File: src/rtl/idct_transpose_buf.sv
// ============================================================================
// Module   : idct_transpose_buf
// Purpose  : Rounds/narrows IDCT first-pass results into ping-pong 4x4 banks,
//            written by rows and read out by columns for the second pass.
// Option   : IDCT_TRANSPOSE_SAT_EN -- clamp to 16-bit range instead of wrapping.
// Revision : 1.0 - initial release
// ============================================================================
`default_nettype none

module idct_transpose_buf #(
  parameter int SHIFT = 7
) (
  input  logic               clk,
  input  logic               reset,
  input  logic               in_valid,
  input  logic [23:0]        in_data,
  output logic               in_ready,
  output logic               out_valid,
  input  logic               out_ready,
  output logic signed [15:0] out_1,
  output logic signed [15:0] out_2,
  output logic signed [15:0] out_3,
  output logic signed [15:0] out_4
);

  localparam logic signed [24:0] c_HALF    = 25'sd1 <<< (SHIFT - 1);
  localparam logic signed [24:0] c_SAT_MAX = 25'sd32767;
  localparam logic signed [24:0] c_SAT_MIN = -25'sd32768;

  logic [15:0]        r_mem [2][16];
  logic [1:0]         r_full;
  logic               r_wr_bank;
  logic               r_rd_bank;
  logic [3:0]         r_wr_idx;
  logic [1:0]         r_rd_col;

  logic signed [24:0] w_sum;
  logic signed [24:0] w_shift;
  logic [15:0]        w_y;
  logic               w_wr_en;
  logic               w_rd_en;
  logic               w_wr_last;
  logic               w_rd_last;
  logic [1:0]         w_set;
  logic [1:0]         w_clr;

  // 25-bit intermediate keeps the rounding add from overflowing near full scale
  assign w_sum   = $signed({in_data[23], in_data}) + c_HALF;
  assign w_shift = w_sum >>> SHIFT;

`ifdef IDCT_TRANSPOSE_SAT_EN
  always_comb begin
    if (w_shift > c_SAT_MAX) begin
      w_y = 16'h7FFF;
    end else if (w_shift < c_SAT_MIN) begin
      w_y = 16'h8000;
    end else begin
      w_y = w_shift[15:0];
    end
  end
`else
  logic w_unused;
  assign w_unused = ^w_shift[24:16];
  assign w_y      = w_shift[15:0];
`endif

  assign in_ready  = ~r_full[r_wr_bank];
  assign out_valid = r_full[r_rd_bank];

  assign w_wr_en   = in_valid & in_ready;
  assign w_rd_en   = out_valid & out_ready;
  assign w_wr_last = w_wr_en & (r_wr_idx == 4'd15);
  assign w_rd_last = w_rd_en & (r_rd_col == 2'd3);

  // Writer and reader always target different banks, so set/clear never collide
  assign w_set = w_wr_last ? (r_wr_bank ? 2'b10 : 2'b01) : 2'b00;
  assign w_clr = w_rd_last ? (r_rd_bank ? 2'b10 : 2'b01) : 2'b00;

  always_ff @(posedge clk or negedge reset) begin
    if (!reset) begin
      r_full    <= 2'b00;
      r_wr_bank <= 1'b0;
      r_rd_bank <= 1'b0;
      r_wr_idx  <= 4'd0;
      r_rd_col  <= 2'd0;
      for (int b = 0; b < 2; b++) begin
        for (int i = 0; i < 16; i++) begin
          r_mem[b][i] <= 16'h0000;
        end
      end
    end else begin
      r_full <= (r_full | w_set) & ~w_clr;
      if (w_wr_en) begin
        r_mem[r_wr_bank][r_wr_idx] <= w_y;
        r_wr_idx                   <= r_wr_idx + 4'd1;
        if (w_wr_last) begin
          r_wr_bank <= ~r_wr_bank;
        end
      end
      if (w_rd_en) begin
        r_rd_col <= r_rd_col + 2'd1;
        if (w_rd_last) begin
          r_rd_bank <= ~r_rd_bank;
        end
      end
    end
  end

  // Row n of the read bank at the current column: sample index is row*4 + col
  assign out_1 = r_mem[r_rd_bank][{2'd0, r_rd_col}];
  assign out_2 = r_mem[r_rd_bank][{2'd1, r_rd_col}];
  assign out_3 = r_mem[r_rd_bank][{2'd2, r_rd_col}];
  assign out_4 = r_mem[r_rd_bank][{2'd3, r_rd_col}];

endmodule

`default_nettype wire

File: config.mk
export PLATFORM = ihp-sg13g2
export DESIGN_NAME = idct_transpose_buf
export DESIGN_NICKNAME = d
export VERILOG_FILES = /design/src/rtl/idct_transpose_buf.sv
export SDC_FILE = /design/constraint.sdc
export NUM_CORES = 1
export LEC_CHECK = 0
export BUFFER_PORTS_ARGS = -buffer_cell sg13g2_buf_2
export CAP_MARGIN = 15
export CORE_ASPECT_RATIO = 0.75
export CORE_UTILIZATION = 55
export DETAILED_ROUTE_END_ITERATION = 8
export GPL_TIMING_DRIVEN = 1
export PLACE_DENSITY = 0.82
export SLEW_MARGIN = 30
export SYNTH_ARGS = -nofsm -noshare
export SYNTH_HDL_FRONTEND = slang
export SYNTH_SLANG_ARGS = --single-unit
File: constraint.sdc
create_clock -name clk -period 1.45 [get_ports clk]
set_input_delay 0.2175 -clock clk [delete_from_list [all_inputs] [get_ports clk]]
set_output_delay 0.2175 -clock clk [all_outputs]
set_load 0.03 [all_outputs]
; ---- After elaboration in Yosys (flattened, before gate mapping)
; Cells that the tools add are included.
[word_totals]
regBits = 522
inputBits = 28
word_cells = 102
[classes]
add_sub_neg = 3
order_cmp = 11
eq_ne = 2
mux = 28
bitwise_logic = 17
reduce_logical = 4
[ops]
columns = cell, count
row1 = $mux 256, 4
row2 = $bwmux 512, 1
row3 = $bmux 16 s4, 4
row4 = $demux 256 s1, 1
row5 = $mux 16, 9
row6 = $demux 16 s4, 1
row7 = $ge 5x5->1 const B, 5
row8 = $add 23x8->23 const B, 1
row9 = $not 4->5, 3
row10 = $mux 2, 4
row11 = $lt 5x1->1 const B, 1
row12 = $not 2->5, 1
row13 = $not 3->5, 1
row14 = $add 4x1->4 const B, 1
row15 = $and 1x1->1, 4
row16 = $eq 4x4->1 const B, 1
row17 = $ge 2x2->1 const B, 2
row18 = $lt 1x2->1 const B, 2
row19 = $mux 1, 4
row20 = $not 1->2, 2
row21 = $reduce_and 2->1, 2
row22 = $not 1->1, 3
row23 = $add 2x1->2 const B, 1
row24 = $and 2x2->2, 1
row25 = 5 further kinds, 6

; ---- Logic depth before layout (Yosys ltp)
[depth]
ltp_word = 8
ltp_mapped = 9

; ---- Worst setup path before layout
; No wires, ideal clock.
[synth_path]
path_type = register to output
start = register r_rd_bank
end = output out_1[0]
arrival_ns = 1.006
required_ns = 1.233
slack_ns = 0.227
stages_incl_launch_ff = 6
path_buffers = 3
path_cell_list = dfrbpq_1 buf_1 buf_2 buf_2 mux4_1 mux2_1
[synth_via]
elab_chain_len = 7
[synth_lines]
columns = item, line_no
row1 = start: declaration, 33  ; logic r_rd_bank;
row2 = start signal: assignment, 103  ; r_rd_bank <= ~r_rd_bank;
row3 = $not 1->2 (implied by the code), 110  ; assign out_1 = r_mem[r_rd_bank][{2'd0, r_rd_col}];
row4 = $mux 256 (implied by the code) (3 in series), 110
row5 = $bmux 16 s4, 110
row6 = $mux 16 (implied by the code) (2 in series), 110
row7 = end: declaration, 20  ; output logic signed [15:0] out_1,
; No other way between the ends. The select of a mux whose other input is x is not followed.

; ---- Worst setup path in the final report
[layout_path]
start = register r_rd_bank
end = output out_2[1]
[layout_via]
elab_chain_len = 7
[layout_lines]
columns = item, line_no
row1 = $not 1->2 (implied by the code), 111  ; assign out_2 = r_mem[r_rd_bank][{2'd1, r_rd_col}];
row2 = $mux 256 (implied by the code) (3 in series), 111
row3 = $bmux 16 s4, 111
row4 = $mux 16 (implied by the code) (2 in series), 111
row5 = end: declaration, 21  ; output logic signed [15:0] out_2,
; No other way between the ends. The select of a mux whose other input is x is not followed.

==> results.py <==
metrics = {
    "floorplan": {
        "io-pin-count": 94,
        "die_width_um": 368,
        "tap-cell-count": 0,
        "core_area_um2": 81700,
        "die-height_um": 285,
        "rows": 65,
        "floorplan.die_area_um2": 105000,
        "floorplan.initialDensity_pct": 56.0,
    },
    "critical_path": {
        "timing.reg2reg.worst_path_depth": 7,
        "cp-end-kind": "primary output",
        "reg2reg_setup_slack_ns": -0.01,
        "startpoint_type": "flop",
        "critical_path_required_ns": 1.23,
        "crit_type": "reg -> out",
        "critical_path.reg2reg.endpoint": "r_mem[151]$_DFFE_PN0P_",
        "timing.critical_path.arrival_ns": 1.34,
        "worst-path-max-fanout": 8,
        "crit-reg2reg-launch": "r_wr_idx[0]$_DFFE_PN0P_",
    },
    "timing": {
        "hold_viol_final": 0,
        "clk_skew_ns": 0.00672,
        "final.min_clock_period_ns": 1.55,
        "worst_slew_pin_slew_ns": 0.286,
        "fanout_violations": 1,
        "grt_setup_unrepaired": "true",
        "upper_clock_frequency_limit_mhz": 644,
        "tns_ns": -3.43,
        "finalSetupViolations": 63,
        "hold-worst-slack_ns": 0.0942,
        "final_max_slew_viol_count": 0,
        "postLayoutSetupSlackWorst_ns": -0.103,
        "timing.max_slew.rel_slack_pct": 88.6,
        "final.period_utilization_pct": 107,
    },
    "worst_hold_path": {
        "hp-start": "out_ready",
        "worst_hold_path_type": "in -> reg",
        "min_delay_path_depth": 3,
        "timing.hold.worst_endpoint": "r_rd_col[0]$_DFFE_PN0P_",
    },
    "place": {
        "gp_routability_congestion": 0.485,
        "place.detailed.instances": 2389,
        "detailed_place_hpwl_mm": 63.4,
        "placed_cell_area_um2": 47600,
        "port-buffer-count": 86,
    },
    "grt": {
        "first_pass_grt_wire_length_mm": 142,
        "grt_start_max_net_pins": 17,
        "grt.total_usage_pct": 11.3,
        "first_global_vias": 18600,
        "grt_antenna_before_repair": 0,
        "grt-ovfl-total": 0,
    },
    "synthesis": {
        "synth-main-ff-cell": "dfrbpq_1",
        "synth.cell_area_um2": 45700,
        "syn_avg_cell_area_um2": 21.6,
        "synth_area_leader_cell": "dfrbpq_1",
        "synth-warning-count": 1,
        "cell_variety_after_synth": 32,
        "netlist_top_cells_area": "dfrbpq_1 56%, mux4_1 11%, nor2_1 5.7%",
        "synth.most_common_cell": "dfrbpq_1",
        "syn_nets": 2145,
        "yosysTopAreaCellShare_pct": 55.9,
        "synth_seq_area_share_pct": 55.9,
        "synth_commonest_cells": "522 x dfrbpq_1, 359 x nor2_1, 243 x a21oi_1, 167 x nand2_1, 163 x o21ai_1",
        "syn_inst": 2117,
        "synth-seq-cells": 522,
    },
    "clocking": {
        "cts-root-buf": "buf_16",
        "worstSkewPairLatency_ns": 0.32,
        "numClockSinks": 522,
        "clk_path_buf_depth": 3,
        "cts_inserted_buffers": 83,
        "clk_pin_slew_worst_paths_ns": 0.03,
        "tritoncts": "done",
        "cts_hold_buf": 0,
        "cts.htree.levels": 4,
    },
    "power_and_ir_drop": {
        "p_switching_mw": 17.2,
        "power_density_nw_per_um2": 1250,
        "p_comb_share_pct": 33.2,
        "switching_share_pct": 25.3,
        "power.total_mw": 67.8,
        "p_leak_nw": 2290,
        "seqPwrFrac_pct": 45.5,
        "ir_worst_vdd_v": 0.0661,
        "total_internal_power_mw": 50.7,
        "clockPowerShare_pct": 21.3,
    },
    "cells_and_area": {
        "fill_cells": 3217,
        "multi_input_combinational_cell_area_um2": 16400,
        "antenna_cells_inserted": 0,
        "finalNonFillerCells": 2532,
        "seqCellArea_um2": 25600,
        "area_growth_syn_to_layout_pct": 18.9,
        "finalNetCount": 2547,
        "design_area_um2": 54400,
        "drive_gt1_share_pct": 24.2,
    },
    "route": {
        "route.antenna.remaining_nets": 0,
        "detail_route.first_pass.iterations": 5,
        "via_count": 18600,
        "wl_metal2_mm": 51.0,
        "drt_wl_total_mm": 95.4,
        "detailroute.wirelength.metal3_mm": 39.3,
        "metal4RoutedLength_mm": 5.05,
        "drt_drc_violations_left": 0,
        "detail_route.iter0.violations": 1253,
        "via_per_inst": 7.35,
        "post_drt_wl_per_cell_um": 37.7,
    },
    "job": {
        "cap_viol_max_count": 0,
    },
    "status": {
        "run_status": "finished, violations left",
        "violations_in_the_final_reports": "fanout limit, setup timing",
    },
}
metal layers:
metal	up-vias	track usage, %	share of wire [%]
Metal3	692	17.0	41
Metal2	9196	28.9	53
Metal1	8715	-	-
Metal4	11	0.630	5.3
Metal5	-	0	0.041
final cells by class:
| cell class | instances | share of cell area [%] |
|---|---|---|
| sequential | 522 | 47.0 |
| multi-input combinational | 1327 | 30.2 |
| timing repair buffer | 575 | 14.5 |
| clock buffer | 98 | 8.17 |
| inverter | 10 | 0.103 |
power groups by stage:
| stage | Clock [mW] | Sequential [mW] | Combinational, mW |
|---|---|---|---|
| after floorplan | 0 | 29.9 | 13.4 |
| after global placement | 0 | 30.4 | 17.6 |
| after detailed placement | 0 | 30.8 | 18.2 |
| after CTS | 14.3 | 30.7 | 20.4 |
| after global routing | 14.9 | 31.2 | 23.9 |
| final | 14.4 | 30.9 | 22.5 |
metrics by stage:
step                      util (%)  setup slack (ns)
after CTS                     64.9            -0.139
after global routing          66.6            -0.195
after floorplan                  -             0.227
after global placement        58.2           -0.0688
after detailed placement      58.2            -0.101
final                         66.6            -0.103
how the worst max path moves through the flow:
stage / slack (ns) / start / depth (start not counted) / endpoint
final: -0.10 / r_rd_bank$_DFFE_PN0P_ / 7 / out_2[1]
after global routing: -0.20 / r_rd_bank$_DFFE_PN0P_ / 7 / out_2[1]
after CTS: -0.14 / r_rd_bank$_DFFE_PN0P_ / 5 / out_1[6]
after detailed placement: -0.10 / in_data[8] / 8 / r_mem[300]$_DFFE_PN0P_
after global placement: -0.07 / in_data[8] / 8 / r_mem[300]$_DFFE_PN0P_
after floorplan: 0.23 / r_rd_bank$_DFFE_PN0P_ / 5 / out_1[0]
critical path, cell delays in order (launching register included):
cell and delay (ns):
dfrbpq_2 0.23, buf_16 0.11, buf_16 0.09, buf_16 0.08
buf_1 0.09, mux4_1 0.14, mux2_2 0.17, buf_8 0.10
cell families after synthesis:
logic type             synth area share (%)
AND/OR/NAND/NOR                        10.2
buffers and inverters                  8.33
XOR/XNOR                              0.698
flip-flops                             55.9
multiplexers                           13.2
AO/OA/AOI/OAI                          11.6
sequential cells by signal (all words and copies together), names as in the netlist:
name and flops:
r_rd_bank 1, r_rd_col 2, r_mem 512, r_wr_bank 1, r_full 2, r_wr_idx 4
placed cells by master (no fill, tap or decap), drive strengths merged:
master	count
nand3	10
a21o	1
or2	2
nand2b	3
nand2	168
nand4	12
and3	2
xor2	3
and2	1
xnor2	19
o21ai	163
inv	10
mux4	128
a21oi	353
nor3	13
buf	673
nor2	360
dfrbpq	522
nor4	17
nor2b	5
nand3b	2
mux2	65
what timing repair did:
item                                    4_1_cts  5_1_grt
gates resized for setup                     148      109
setup buffers                                 3       43
endpoints found under the setup margin       74      117
cloned                                        0        0
endpoints found under the hold margin         0        0
pin swaps                                     2        2
(Power assumes the default switching activity.)
